$ cat src/rtl/jtag_dbg_mailbox.sv
// Purpose : JTAG debug receive mailbox. Captured DR words are pushed into an RX FIFO.
//           The CPU drains the FIFO through a four-register window. A CPU-written TX word is driven back to JTAG.
// Latency : push visible 1 cycle after strobe; rdata registered 1 cycle after ren; irq 1 cycle after state.
// Backpressure: none on the JTAG side. A strobe into a full FIFO is dropped and sets a sticky overflow flag.
//
// Ports
//   clk, rstn           system clock, asynchronous active-low reset
//   dbgreg_in/sel/strobe  captured JTAG word, its IR tag (0 = 0x32, 1 = 0x38), push pulse
//   dbgreg_out          TX word presented to the JTAG side
//   addr/wdata/wen/ren  CPU register window (addr[3:2] selects the register)
//   rdata               registered read data
//   irq                 level interrupt: irq_en & FIFO nonempty

// ---------------------------------------------------------------------------
// Generic FIFO used for the RX path.
// Latency : the head reflects a push on the cycle after the push.
// Backpressure: none. The caller must never push when full unless it pops in the same cycle,
//               and must never pop when empty.
// ---------------------------------------------------------------------------
module jtag_dbg_fifo #(
    parameter int W     = 33,
    parameter int DEPTH = 8,
    parameter int AW    = 3
) (
    input  logic          clk,
    input  logic          rstn,
    input  logic          push,
    input  logic [W-1:0]  push_dat,
    input  logic          pop,
    output logic [W-1:0]  head_dat,
    output logic [AW:0]   count
);

    logic [W-1:0]  mem [DEPTH];
    logic [AW-1:0] wr_ptr;
    logic [AW-1:0] rd_ptr;

    // Storage is not reset. Clearing the pointers and count is what discards
    // the contents. The consumer masks the head while count is zero.
    always_ff @(posedge clk) begin
        if (push) begin
            mem[wr_ptr] <= push_dat;
        end
    end

    // DEPTH is a power of two, so the AW-bit pointers wrap naturally.
    always_ff @(posedge clk or negedge rstn) begin
        if (!rstn) begin
            wr_ptr <= '0;
            rd_ptr <= '0;
            count  <= '0;
        end else begin
            if (push) begin
                wr_ptr <= wr_ptr + 1'b1;
            end
            if (pop) begin
                rd_ptr <= rd_ptr + 1'b1;
            end
            case ({push, pop})
                2'b10:   count <= count + 1'b1;
                2'b01:   count <= count - 1'b1;
                default: count <= count;
            endcase
        end
    end

    assign head_dat = mem[rd_ptr];

endmodule

// ---------------------------------------------------------------------------
// Mailbox top.
// ---------------------------------------------------------------------------
module jtag_dbg_mailbox #(
    parameter int DEPTH = 8,   // RX entries, power of two in 2..128
    parameter int AW    = 3    // log2(DEPTH)
) (
    input  logic        clk,
    input  logic        rstn,
    input  logic [31:0] dbgreg_in,
    input  logic        dbgreg_sel,
    input  logic        dbgreg_strobe,
    output logic [31:0] dbgreg_out,
    input  logic [3:0]  addr,
    input  logic [31:0] wdata,
    input  logic        wen,
    input  logic        ren,
    output logic [31:0] rdata,
    output logic        irq
);

    localparam logic [1:0] REG_STATUS = 2'd0;
    localparam logic [1:0] REG_RXDATA = 2'd1;
    localparam logic [1:0] REG_RXTAG  = 2'd2;
    localparam logic [1:0] REG_TXDATA = 2'd3;

    localparam logic [AW:0] FULL_CNT = (AW+1)'(DEPTH);

    logic [1:0]  reg_sel;
    logic        unused_addr_lsb;

    logic [32:0] head_dat;
    logic [AW:0] count;
    logic        nonempty;
    logic        full;
    logic        push;
    logic        pop;
    logic        ovf_set;
    logic        ovf_clr;

    logic        overflow;
    logic        irq_en;
    logic [31:0] tx_word;
    logic [31:0] status_word;
    logic [31:0] head_word;
    logic [31:0] tag_word;

    // Byte address: only the word index matters.
    assign reg_sel         = addr[3:2];
    assign unused_addr_lsb = ^addr[1:0];

    assign nonempty = (count != '0);
    assign full     = (count == FULL_CNT);

    // A pop only happens when there is a word to take. An RXDATA read on an
    // empty FIFO is a plain empty read, even if a push lands in the same
    // cycle. That new word becomes the head on the following cycle.
    assign pop = ren && (reg_sel == REG_RXDATA) && nonempty;

    // A full FIFO still accepts a push when the same cycle frees a slot.
    assign push    = dbgreg_strobe && (!full || pop);
    assign ovf_set = dbgreg_strobe && full && !pop;
    assign ovf_clr = wen && (reg_sel == REG_STATUS) && wdata[1];

    jtag_dbg_fifo #(
        .W     (33),
        .DEPTH (DEPTH),
        .AW    (AW)
    ) u_rx_fifo (
        .clk      (clk),
        .rstn     (rstn),
        .push     (push),
        .push_dat ({dbgreg_sel, dbgreg_in}),
        .pop      (pop),
        .head_dat (head_dat),
        .count    (count)
    );

    // Overflow is sticky and W1C. A new overflow in the same cycle as the
    // clear must survive, so set has priority.
    always_ff @(posedge clk or negedge rstn) begin
        if (!rstn) begin
            overflow <= 1'b0;
        end else if (ovf_set) begin
            overflow <= 1'b1;
        end else if (ovf_clr) begin
            overflow <= 1'b0;
        end
    end

    always_ff @(posedge clk or negedge rstn) begin
        if (!rstn) begin
            irq_en  <= 1'b0;
            tx_word <= '0;
        end else if (wen) begin
            if (reg_sel == REG_STATUS) begin
                irq_en <= wdata[16];
            end
            if (reg_sel == REG_TXDATA) begin
                tx_word <= wdata;
            end
        end
    end

    assign dbgreg_out = tx_word;

    // Read views. The FIFO storage is unreset, so mask the head while empty.
    always_comb begin
        status_word              = '0;
        status_word[0]           = nonempty;
        status_word[1]           = overflow;
        status_word[2]           = full;
        status_word[8 +: AW+1]   = count;
        status_word[16]          = irq_en;
    end

    assign head_word = nonempty ? head_dat[31:0] : 32'h0;
    assign tag_word  = {30'h0, nonempty, nonempty & head_dat[32]};

    // Read data is sampled from the state before this cycle's updates. A
    // read that coincides with a write therefore returns the old value.
    always_ff @(posedge clk or negedge rstn) begin
        if (!rstn) begin
            rdata <= '0;
        end else if (ren) begin
            case (reg_sel)
                REG_STATUS: rdata <= status_word;
                REG_RXDATA: rdata <= head_word;
                REG_RXTAG:  rdata <= tag_word;
                REG_TXDATA: rdata <= tx_word;
                default:    rdata <= '0;
            endcase
        end
    end

    // Registered from current state, so irq trails count/irq_en by one cycle.
    always_ff @(posedge clk or negedge rstn) begin
        if (!rstn) begin
            irq <= 1'b0;
        end else begin
            irq <= irq_en & nonempty;
        end
    end

endmodule

$ cat config.mk
export PLATFORM = asap7
export DESIGN_NAME = jtag_dbg_mailbox
export DESIGN_NICKNAME = d
export VERILOG_FILES = /design/src/rtl/jtag_dbg_mailbox.sv
export SDC_FILE = /design/constraint.sdc
export NUM_CORES = 1
export LEC_CHECK = 0
export BUFFER_PORTS_ARGS = -buffer_cell BUFx2_ASAP7_75t_R
export CORE_MARGIN = 1
export CORE_UTILIZATION = 40
export CORNER = BC
export CTS_CLUSTER_SIZE = 25
export DETAILED_ROUTE_END_ITERATION = 12
export GPL_TIMING_DRIVEN = 1
export PLACE_DENSITY = 0.56
export SLEW_MARGIN = 20
export SYNTH_ARGS = -nofsm -noshare
export SYNTH_HDL_FRONTEND = slang
export SYNTH_SLANG_ARGS = --single-unit
export TNS_END_PERCENT = 50
$ cat constraint.sdc
# times in ps, capacitances in fF
create_clock -name clk -period 300 [get_ports clk]
set_clock_uncertainty 10 [all_clocks]
set_input_delay 15 -clock clk [delete_from_list [all_inputs] [get_ports clk]]
set_output_delay 15 -clock clk [all_outputs]
set_load 0.5 [all_outputs]
# After elaboration in Yosys (flattened, before gate mapping)
# Memories as Yosys holds them, arrays and structs flattened.
# Cells that the tools add are included.
# classes
n_reduce_logical	16
addsub	4
muxes	7
bitwise_logic	2
eq_ne	6
# op_table
operator	n
case mux 32 bit (4 select lines)	1
2-to-1 mux 32 bit	1
case mux 4 bit (2 select lines)	1
logical AND 1 bit	7
adder 3 x 1 -> 3 bit (second input constant)	2
equality test 2 bit (second input constant)	3
adder 4 x 1 -> 4 bit (second input constant)	1
equality test 2 x 1 -> 1 bit (second input constant)	2
equality test 4 bit (second input constant)	1
2-to-1 mux 1 bit	4
AND reduction 2 bit	2
nonzero test 2 bit	2
nonzero test 4 bit	1
subtractor 4 x 1 -> 4 bit (second input constant)	1
bitwise AND 1 bit	2
logical NOT 1 bit	2
logical NOT 2 bit	1
logical OR 1 bit	1
# totals
n_memories	1
in_bits	74
mem_bits_rw	264
register_bits	77
# memory_table
name	words	word_bits	read_ports	rd_ports_with_merged_regs	wr	line_no	rtl
u_rx_fifo.mem	8	33	1	0	1	34	logic [W-1:0] mem [DEPTH];

# Depth between registers and ports, before layout
# Gate-level depths: netlist of the first run.
# logic_depth
ltp_word	7
depth_mapped	8

# Hierarchy
# From an unflattened synthesis of the first run, not the netlist that was laid out.
# unflattened
cells_unflattened	1699
hier_area_um2	224.780
# modules_own_cells
module	area_per_inst_um2	seq_area_each_um2	instances	cells_per_inst
jtag_dbg_fifo	178.634	80.773	1	1385
jtag_dbg_mailbox	46.146	25.398	1	314

# Worst setup path after synthesis of the first run
# Ideal clock, no wire load.
# synth_path
kind	reg2reg
startpoint	register u_rx_fifo.count[2]
endpoint	register u_rx_fifo.count[2]
path_stages_with_launch	8
arrival_ps	217.9
path_slack_ps	57.4
synth_period_minus_slack_ps	242.6
setup_time_ps	14.7
cell_sequence	DFFASRHQNx1 > AND4x1 > NOR3x1 > AND3x1 > FAx1 > AND4x1 > AO21x1 > XNOR2x2
# synth_via
elab_chain_len	6
# synth_rtl
item	line_no	rtl
start, declared	31	output logic [AW:0] count
start signal, assigned	60	2'b10: count <= count + 1'b1;
start signal, assigned	61	2'b01: count <= count - 1'b1;
start signal, assigned	62	default: count <= count;
equality test 4 bit / nonzero test 4 bit (equally long branches)	123, 122	
logical NOT 1 bit / logical AND 1 bit (equally long branches)	131, 128	
logical OR 1 bit	131	assign push = dbgreg_strobe && (!full || pop);
logical AND 1 bit	131	
equality test 2 x 1 -> 1 bit / equality test 2 bit (equally long branches)	59	case ({push, pop})
case mux 4 bit (2 select lines) / nonzero test 2 bit (equally long branches)	--	
# Parallel ways exist; a longest one is shown, timed or not.
# A chain may end at the register's enable or synchronous reset.

# Worst setup path after layout of the first run
# layout_path
startpoint	register u_rx_fifo.count[2]
endpoint	memory u_rx_fifo.mem[4][10]
# layout_via
elab_chain_len	6
# layout_rtl
item	line_no	rtl
equality test 4 bit / nonzero test 4 bit (equally long branches)	123, 122	
logical NOT 1 bit / logical AND 1 bit (equally long branches)	131, 128	
logical OR 1 bit *	131	
logical AND 1 bit *	131	
2-to-1 mux 1 bit *	41	if (push) begin
2-to-1 mux 1 bit (not written as such) *	42	mem[wr_ptr] <= push_dat;
end, declared	34	
# Mark *: on every way between the ends. The rest lies on a longest branch, timed or not.

==> summary.txt, run 1 <==
ratio of total power to cell area - 31010 nW/um^2
final hold vios - 0
RSZ-0062 raised after global routing - false
WL/cell - 2.243 um
Leakage - 0.1576 uW
I/O pins - 139
Top FF cell, synth - DFFHQNx1
Clock power frac - 14.1%
die height - 26.18 um
Max rail drop VDD - 0.01015 V
CTS Sinks - 341
dpl hpwl - 3.336 mm
syn avg cell area - 0.1327 um^2
clock tree buffer depth - 3
max_cap viols - 0
crit path time final - 281.1 ps
register bit total from synthesis - 341
CTS Buf Count - 19
DP Worst Slack - 34.96 ps
critical path cell sequence - AND3x1 -> AOI211x1 -> AND2x2 -> AO21x1 -> BUFx2
CP peak stage delay - 63 ps
Area Overhead vs Synth - 19.91%
routing usage on M4 - 1.440%
share of post-route cells with drive strength above 1 - 41.10%
Switching Share - 34.67%
slowest library cell on the worst path - AND2x2
Final setup viols - 0
M2 Use GR - 24.97%
Die X - 26.18 um
Filler Cells Inserted - 2933
Synth area leader - DFFHQNx1
synth unique cells - 30
Final ANT Viol Nets - 0
Comb pwr share - 45.5%
drt drc - 0
Setup WS post-layout - 18.86 ps
Tot Pwr - 8696 uW
hold crit path type - in -> reg
CTS tree - done
critical path data required time - 353 ps
Port Buffer Count - 136
synth top area cells - DFFHQNx1, DFFASRHQNx1, NAND2x1
worst-path maximum fanout - 33
H-tree depth - 1
routing usage on M3 - 18.75%
worst slew pin tran - 129.3 ps
gp weighted congestion - 0.5559
Post-Route WL - 5.502 mm
vias in the first global route - 16025
Initial DRT Pass Iterations - 4
max-slew violations - 0
Slew Limit Headroom - 59.59%
GR Overflow Total - 0
GR Util All Layers - 9.539%
violation count after the first detailed-route iteration - 348
setup TNS - 0 ps
Final nets - 2338
Die ar. - 685.4 um^2
core region area - 580.0 um^2
Initial Util - 40.32%
mapped cell area - 233.9 um^2
row count - 89
Seq/Total Area, Yosys - 45.40%
internal power - 5681 uW
Worst Setup End Kind - flip-flop
maximum clock rate - 3.557 GHz
most common cell in the netlist - DFFHQNx1
register share of total power - 40.5%
CP Launch Type - flip-flop
CTS resizes - 0
Synth Warn # - 1
P_sw - 3015 uW
diode count - 0
Clock Tree Root - BUFx8
Tcrit/Tclk final - 93.71%
synthesized instance count - 1762
commonest cells in the netlist - DFFHQNx1, NAND2x1, AO21x1
via/cell ratio - 7.263
critical setup path kind - reg -> reg
global routing's busiest layer - M2
detailed-route via count - 17816
run status - finished, final reports clean
asr flop ratio synth - 22.58%
CP arrival - 334 ps
top cell type's share of synthesized area - 32.92%
largest net degree at the start of global routing - 71
clk slew on worst S/H paths - 17 ps
first-pass GRT wire length - 8.480 mm
Worst-Skew Late Latency - 70 ps
## layout by cell type (no fill, tap or decap), types with 16 or more instances in the layout
| cell | count |
|---|---|
| BUFx2 | 491 |
| DFFHQNx1 | 264 |
| NAND2x1 | 243 |
| AO21x1 | 201 |
| INVx1 | 189 |
| OA211x2 | 137 |
| OA21x2 | 135 |
| AOI21x1 | 99 |
| DFFASRHQNx1 | 77 |
| TIEHIx1 | 77 |
| AND3x1 | 72 |
| OR3x1 | 40 |
| BUFx3 | 39 |
| NOR2x1 | 36 |
| AND2x2 | 34 |
| OA22x2 | 31 |
| OAI21x1 | 28 |
| BUFx6f | 19 |
| BUFx16f | 16 |
## routing by layer
| metal | wire length (um) | vias to the layer above | part of all wire [%] |
|---|---|---|---|
| M5 | 79 | 0 | 1.4 |
| M4 | 418 | 77 | 7.6 |
| M3 | 2522 | 835 | 46 |
| M1 | - | 6834 | - |
| M2 | 2482 | 10070 | 45 |
| M6 | 0 | 0 | 0 |
| M7 | 0 | - | 0 |
## cell families after synthesis
kind of cell,after synthesis,synth area share [%]
other,1,0.01870
flip-flops,341,45.40
AO/OA/AOI/OAI,642,29.47
buffers and inverters,335,8.235
XOR/XNOR,6,0.4114
adder cells (fa/ha/maj),1,0.08728
AND/OR/NAND/NOR,436,16.38
## sequential cells by signal, summed over array words and instances, names as in the netlist
register          flops
u_rx_fifo.mem       264
u_rx_fifo.rd_ptr      3
u_rx_fifo.count       4
overflow              1
rdata                32
irq                   1
dbgreg_out           32
irq_en                1
u_rx_fifo.wr_ptr      3
## cell type report
type                    count  area [um^2]  area share (%)
flip-flops and latches    341        106.2           37.86
clock inverters             7       0.5978          0.2132
tie cells                  77        3.368           1.201
repair buffers            547        41.83           14.92
inverters                 192        8.442           3.010
well taps                 178        5.190           1.851
multi-input cells        1085        108.4           38.66
clock buffers              26        6.430           2.293
## power groups by stage
stage / combinational (uW) / sequential (uW) / clock (uW)
final: 3950 / 3520 / 1220
after global routing: 4140 / 3560 / 1280
after CTS: 3950 / 3520 / 1240
after detailed placement: 3710 / 3580 / 0
after global placement: 3690 / 3570 / 0
after floorplan: 3270 / 3530 / 0
## worst max-delay path: cells and delay by family (launching register included)
family,cells,cell delay (ps)
flops,1,53
buf+inv,1,14
simple gates,2,112
compound gates,2,71
## final timing paths
check	from	end	slack (ps)	cells after the start
max in group asynchronous	rstn	dbgreg_out[24]	240	7
min in group asynchronous	rstn	irq	9	7
max	u_rx_fifo.count[2]	u_rx_fifo.mem[4][10]	19	5
min reg2reg	u_rx_fifo.mem[5][29]	u_rx_fifo.mem[5][29]	34	2
min	dbgreg_in[29]	u_rx_fifo.mem[5][29]	5	6
max reg2reg	u_rx_fifo.count[2]	u_rx_fifo.mem[4][10]	19	5
## stage by stage
stage | util [%] | std cells | cell area, um^2 | hold WS (ps)
floorplan | - | 1838 | 237.2 | -11.90
global placement | 42.70 | 2067 | 247.7 | 13.62
detailed placement | 42.70 | 2067 | 247.7 | 13.40
CTS | 48.35 | 2453 | 280.4 | 0.8811
global route | 48.35 | 2453 | 280.4 | 1.952
finish | 48.35 | 2453 | 280.4 | 4.934
## timing repair
item,CTS,global route
hold endpoints to repair,414,0
hold buffers,353,0
setup buffers,0,0
(Power assumes the default switching activity.)
==> run 2: changes to the inputs <==
CTS_CLUSTER_DIAMETER = 40   (was default)
SYNTH_HIERARCHICAL = 1   (was default)
SYNTH_MINIMUM_KEEP_SIZE = 0   (was default)
==> run 2 against run 1 <==
  * Critical path depth is 2 higher
  * First-iteration DRC count is 16% higher
  * Combinational power is 4% lower
  * Non-clock buffer count is 18 lower
  * Hold slack better by 0.11 ps
  * Maximum frequency is 2.7% lower
  * Final area is 4.3% lower
  * Critical path type unchanged
  * Critical endpoint is now rdata[0]
  * Largest cell class is now flip-flops and latches
  * Largest power group unchanged
==> summary.txt, run 2 <==
commonest cells after routing, fill and taps aside - BUFx2, AO21x1, NOR2x1
Tot Pwr - 8674 uW (-0.25%)
mapped cell area - 224.8 um^2 (-3.9%)
diode count - 0 (unchanged)
CTS Sinks - 341 (unchanged)
XOR/XNOR Fraction of Synth Area - 0.5708% (+0.16 points)
asr flop ratio synth - 22.58% (unchanged)
area post-placement - 237.0 um^2 (-4.3%)
Final nets - 2280 (-2.5%)
most common cell after layout, fill and taps aside - BUFx2
Tcrit/Tclk final - 96.28% (+2.6 points)
Hold Path Sink - u_rx_fifo/mem[5][20]
Worst-Skew Late Latency - 67 ps (-3 ps)
crit path time final - 288.8 ps (+7.694 ps)
worst-path maximum fanout - 16 (-52%)
maximum clock rate - 3.462 GHz (-2.7%)
setup TNS - 0 ps (unchanged)
most common cell in the netlist - AO21x1
Clock Tree Root - BUFx8
RSZ-0062 raised after global routing - false
via/cell ratio - 6.647 (-8.5%)
share of post-route cells with drive strength above 1 - 34.07% (-7.0 points)
post-synthesis compound-gate area fraction - 22.81% (-6.7 points)
die height - 25.71 um (-1.8%)
most flop-heavy register - u_rx_fifo/mem
reg-to-reg endpoint - rdata[0]
Leakage - 0.1519 uW (-3.6%)
CP Launch Type - flip-flop
top cell type's share of synthesized area - 34.25% (+1.3 points)
CP startpoint - u_rx_fifo/rd_ptr[2]
vias in the first global route - 14814 (-7.6%)
WL/cell - 2.067 um (-7.9%)
I/O pins - 139 (unchanged)
WHS Path Cells - 6 (unchanged)
critical path cell sequence - NOR2x1 -> OA211x2 -> OR4x1 -> OA21x2 -> AO21x1 -> BUFx2 -> AO21x1
slowest library cell on the worst path - DFFASRHQNx1
CTS resizes - 0 (unchanged)
Post-CTS Setup Inserts - 0 (unchanged)
Top FF cell, synth - DFFHQNx1
core region area - 555.6 um^2 (-4.2%)
final hold vios - 0 (unchanged)
violation count after the first detailed-route iteration - 402 (+16%)
main combinational cell family by area after synthesis - compound AO/OA/AOI/OAI gates
Slew Limit Headroom - 49.43% (-10 points)
detailed-route via count - 15846 (-11%)
largest net degree at the start of global routing - 129 (+82%)
CTS tree - done
CP peak stage delay - 69 ps (+7 ps)
synth top area cells - DFFHQNx1, DFFASRHQNx1, AO21x1
critical path's most frequent cell - AO21x1
register bit total from synthesis - 341 (unchanged)
Seq/Total Area, Yosys - 47.23% (+1.8 points)
syn avg cell area - 0.1323 um^2 (-0.33%)
hold buffers post-CTS - 349 (-1.1%)
reg2reg path depth - 7 (+2)
Area Overhead vs Synth - 19.36%
max-slew violations - 0 (unchanged)
Die X - 25.71 um (-1.8%)
max_cap viols - 0 (unchanged)
drt drc - 0 (unchanged)
row count - 87 (-2.2%)
CP arrival - 340 ps (+6 ps)
Final setup viols - 0 (unchanged)
Post-Route WL - 4.927 mm (-10%)
critical path data required time - 351 ps (-2 ps)
worst r2r src - u_rx_fifo/rd_ptr[2]
critical setup path kind - reg -> reg
hold crit path type - in -> reg
worst slew pin tran - 161.8 ps (+32.49 ps)
max FFs per register - 264 (unchanged)
GR Util All Layers - 8.791% (-0.75 points)
Port Buffer Count - 136 (unchanged)
first-pass GRT wire length - 7.591 mm (-10%)
Worst Setup End Kind - flip-flop
flop-to-flop setup slack - 11 ps (-8 ps)
dpl hpwl - 3.069 mm (-8.0%)
synthesized instance count - 1699 (-3.6%)
Final Cell Area - 268.3 um^2 (-4.3%)
ratio of total power to cell area - 32330 nW/um^2 (+4.3%)
Hold Crit Start - dbgreg_in[20]
clock tree buffer depth - 3 (unchanged)
GR Overflow Total - 0 (unchanged)
Final ANT Viol Nets - 0 (unchanged)
Max rail drop VDD - 0.01065 V (+4.9%)
Synth area leader - DFFHQNx1
CTS Buf Count - 17 (-2)
run status - finished, final reports clean
gp weighted congestion - 0.5569 (+0.18%)
H-tree depth - 1 (unchanged)
commonest cells in the netlist - AO21x1, NOR2x1, DFFHQNx1
Die ar. - 660.7 um^2 (-3.6%)
post-synthesis simple-gate area fraction - 19.92% (+3.5 points)
synth unique cells - 35 (+17%)
Initial DRT Pass Iterations - 4 (unchanged)
clk slew on worst S/H paths - 20 ps (+3 ps)
Synth Warn # - 33 (+32)
post-synthesis adder-cell area fraction - 0.09081% (+0.0035 points)
Initial Util - 40.46% (+0.14 points)
-- run 2: where the power goes --
| group | switching (uW) | internal, uW |
|---|---|---|
| registers | 659 | 3120 |
| clock network | 578 | 502 |
| logic | 1720 | 2100 |
-- run 2: cell type report --
type                            count  area, um^2
Fill cell                        2866       287.3
Sequential cell                   341       106.2
Multi-Input combinational cell   1025       97.64
Timing Repair Buffer              529       40.72
Inverter                          214       9.506
Clock buffer                       23       5.453
Tap cell                          174       5.074
Tie cell                           77       3.368
Clock inverter                      1      0.3499
-- run 2: cells by family (layout without fill, tap and decap cells) --
family	count (synthesis)	count (layout)
other cells	2	77
simple gates	502	502
compound gates	514	514
buf+inv	331	767
fa+ha+maj	1	1
flops	341	341
xor+xnor	8	8
-- run 2: worst max path at each step --
stage                           endpoint  depth (start not counted)  slack [ps]
floorplan             u_rx_fifo/count[2]                         12          27
global placement    u_rx_fifo/mem[1][22]                          9          26
detailed placement  u_rx_fifo/mem[1][21]                          9          24
CTS                             rdata[0]                          7          11
global route                    rdata[0]                          7           3
finish                          rdata[0]                          7          11
-- run 2: stage by stage --
stage / worst slack (ps) / std cells / hold WS (ps) / utilization, %
6_report: 11.17 / 2384 / 5.045 / 48.29
5_1_grt: 3.213 / 2384 / 2.560 / 48.29
4_1_cts: 11.47 / 2384 / 0.5903 / 48.29
3_5_place_dp: 23.80 / 2011 / 19.94 / 42.67
3_3_place_gp: 25.73 / 2011 / 19.82 / 42.67
2_1_floorplan: 27.00 / 1774 / -11.90 / -
-- run 2: routing by layer --
metal  GRT usage [%]  up-vias  routed length, um  share of wire (%)
M1                 -     6476                  -                  -
M2             20.64     8689               2081                 42
M3             18.94      543               2474                 50
M4             1.094      138                215                4.4
M5             1.821        0                155                3.1
M6                 0        0                  0                  0
M7                 0        -                  0                  0
-- run 2: critical path, delay by kind of cell, from the launching register on --
kind                   cells  cell delay (ps)
flip-flops                 1               69
AO/OA/AOI/OAI              4               97
buffers and inverters      1               13
AND/OR/NAND/NOR            2               90
==> run 3: changes to the inputs <==
SYNTH_HIERARCHICAL = default   (was 1)
SYNTH_MINIMUM_KEEP_SIZE = default   (was 0)
==> run 3 against run 2 <==
  * Combinational power is 4% higher
  * Clock power hardly changed
  * Global-route usage rose by 0.76 points
  * Hold slack worse by 2.0 ps
  * Core utilization shrank 0.15 points
  * Register-to-register slack gained 6 ps
  * Final cell count up 2.5%
  * Non-clock buffer count increased by 18
  * Largest cell class is now multi-input combinational cells
  * Largest power group unchanged
==> summary.txt, run 3 (same netlist as run 1, synthesis figures left out) <==
Final ANT Viol Nets - 0 (unchanged)
WL/cell - 2.249 um (+8.8%)
commonest cells after routing, fill and taps aside - BUFx2, DFFHQNx1, NAND2x1
critical setup path kind - reg -> reg
first-pass GRT wire length - 8.493 mm (+12%)
Initial Util - 40.32% (-0.14 points)
I/O pins - 139 (unchanged)
CTS Sinks - 341 (unchanged)
Hold WS - 3.035 ps (-2.011 ps)
WHS Path Cells - 5 (-1)
H-tree depth - 1 (unchanged)
CTS tree - done
reg2reg path depth - 5 (-2)
Port Buffer Count - 136 (unchanged)
CP arrival - 333 ps (-7 ps)
GR Overflow Total - 0 (unchanged)
worst-path maximum fanout - 33 (+17)
delay-heaviest family, CP - simple AND/OR/NAND/NOR gates
instance count on the critical path - 5 (-2)
diode count - 0 (unchanged)
vias in the first global route - 15975 (+7.8%)
most flop-heavy register - u_rx_fifo.mem
detailed-route via count - 17687 (+12%)
die height - 26.18 um (+1.8%)
share of post-route cells with drive strength above 1 - 40.86% (+6.8 points)
ratio of total power to cell area - 30610 nW/um^2 (-5.3%)
crit path time final - 283.1 ps (-5.732 ps)
largest net degree at the start of global routing - 71 (-45%)
worst slew pin tran - 126.3 ps (-35.52 ps)
final hold vios - 0 (unchanged)
Post-Route WL - 5.497 mm (+12%)
Tot Pwr - 8548 uW (-1.5%)
clk slew on worst S/H paths - 17 ps (-3 ps)
CP Launch Type - flip-flop
CP peak stage delay - 62 ps (-7 ps)
via/cell ratio - 7.237 (+8.9%)
max_cap viols - 0 (unchanged)
gp weighted congestion - 0.5559 (-0.18%)
maximum clock rate - 3.532 GHz (+2.0%)
Final setup viols - 0 (unchanged)
CTS Buf Count - 17 (unchanged)
slowest library cell on the worst path - AND2x2
RSZ-0062 raised after global routing - false
Die X - 26.18 um (+1.8%)
setup TNS - 0 ps (unchanged)
max FFs per register - 264 (unchanged)
Die ar. - 685.4 um^2 (+3.7%)
Worst-Skew Late Latency - 67 ps (about the same)
Tcrit/Tclk final - 94.37% (-1.9 points)
Worst Setup End Kind - flip-flop
drt drc - 0 (unchanged)
run status - finished, final reports clean
row count - 89 (+2.3%)
GR Util All Layers - 9.553% (+0.76 points)
Area Overhead vs Synth - 19.39% (about the same)
Max rail drop VDD - 0.01011 V (-5.0%)
critical path data required time - 350 ps (about the same)
violation count after the first detailed-route iteration - 446 (+11%)
Filler Cells Inserted - 2931 (+2.3%)
Clock Tree Root - BUFx8
Slew Limit Headroom - 60.53% (+11 points)
core region area - 580.0 um^2 (+4.4%)
dpl hpwl - 3.336 mm (+8.7%)
Leakage - 0.1563 uW (+2.9%)
clock tree buffer depth - 3 (unchanged)
Final nets - 2336 (+2.5%)
most common cell after layout, fill and taps aside - BUFx2
max-slew violations - 0 (unchanged)
Post-CTS Setup Inserts - 0 (unchanged)
critical path cell sequence - AND3x1 -> AOI211x1 -> AND2x2 -> AO21x1 -> BUFx2
hold crit path type - in -> reg
Crit path buffers/inverters - 1 (unchanged)
Initial DRT Pass Iterations - 3 (-1)
run 3: cell types whose count changed in the layout (fill, tap and decap cells not counted), sizes merged, moves of 31 or more:
cell,previous run,this run
AND3,6,73
OA22,0,31
NOR2,304,36
AO21,334,201
OR4,33,0
AOI21,5,99
NAND2,135,243
OR3,3,40
OA21,12,135
run 3: layout make-up:
type,count,area [um^2],area share [%]
Clock inverter,1,0.3499,0.1253
Multi-Input combinational cell,1085,108.4,38.83
Clock buffer,23,5.453,1.953
Timing Repair Buffer,547,41.83,14.98
Inverter,192,8.442,3.023
Sequential cell,341,106.2,38.02
Tie cell,77,3.368,1.206
Tap cell,178,5.190,1.859
run 3: stage by stage:
step | worst slack, ps | util [%] | instance area, um^2 | std cells
floorplan | 57.39 | - | 237.2 | 1838
global placement | 38.04 | 42.70 | 247.7 | 2067
detailed placement | 34.96 | 42.70 | 247.7 | 2067
CTS | 20.80 | 48.14 | 279.2 | 2444
global route | 7.299 | 48.14 | 279.2 | 2444
finish | 16.90 | 48.14 | 279.2 | 2444
run 3: worst paths after layout:
path / start / to / slack (ps)
hold / removal: addr[3] / rdata[0] / 3
setup / recovery: u_rx_fifo.count[2] / u_rx_fifo.mem[4][2] / 17
min in group asynchronous: rstn / rdata[7] / 15
setup reg to reg: u_rx_fifo.count[2] / u_rx_fifo.mem[4][2] / 17
hold reg to reg: irq_en / irq / 34
max in group asynchronous: rstn / dbgreg_out[22] / 209
run 3: report_power, final:
group / switching, uW / internal (uW)
sequential: 521 / 3000
clock: 578 / 502
combinational: 1870 / 2080
run 3: what timing repair did:
item                      4_1_cts  5_1_grt
hold buffers                  353        0
hold endpoints to repair      414        0
resized for setup               0        0
run 3: per-layer routing:
metal  wire [um]  up-vias  GRT usage, %
M7             0        -             0
M6             0        0             0
M5            88        0         1.332
M4           399       72         1.281
M3          2512      794         18.72
M2          2497     9998         25.16
M1             -     6823             -
run 3: worst register-to-register path, stage by stage, from the launching register on:
cell and delay (ps):
DFFASRHQNx1 54, AND3x1 50, AOI211x1 46, AND2x2 64
AO21x1 39, BUFx2 14
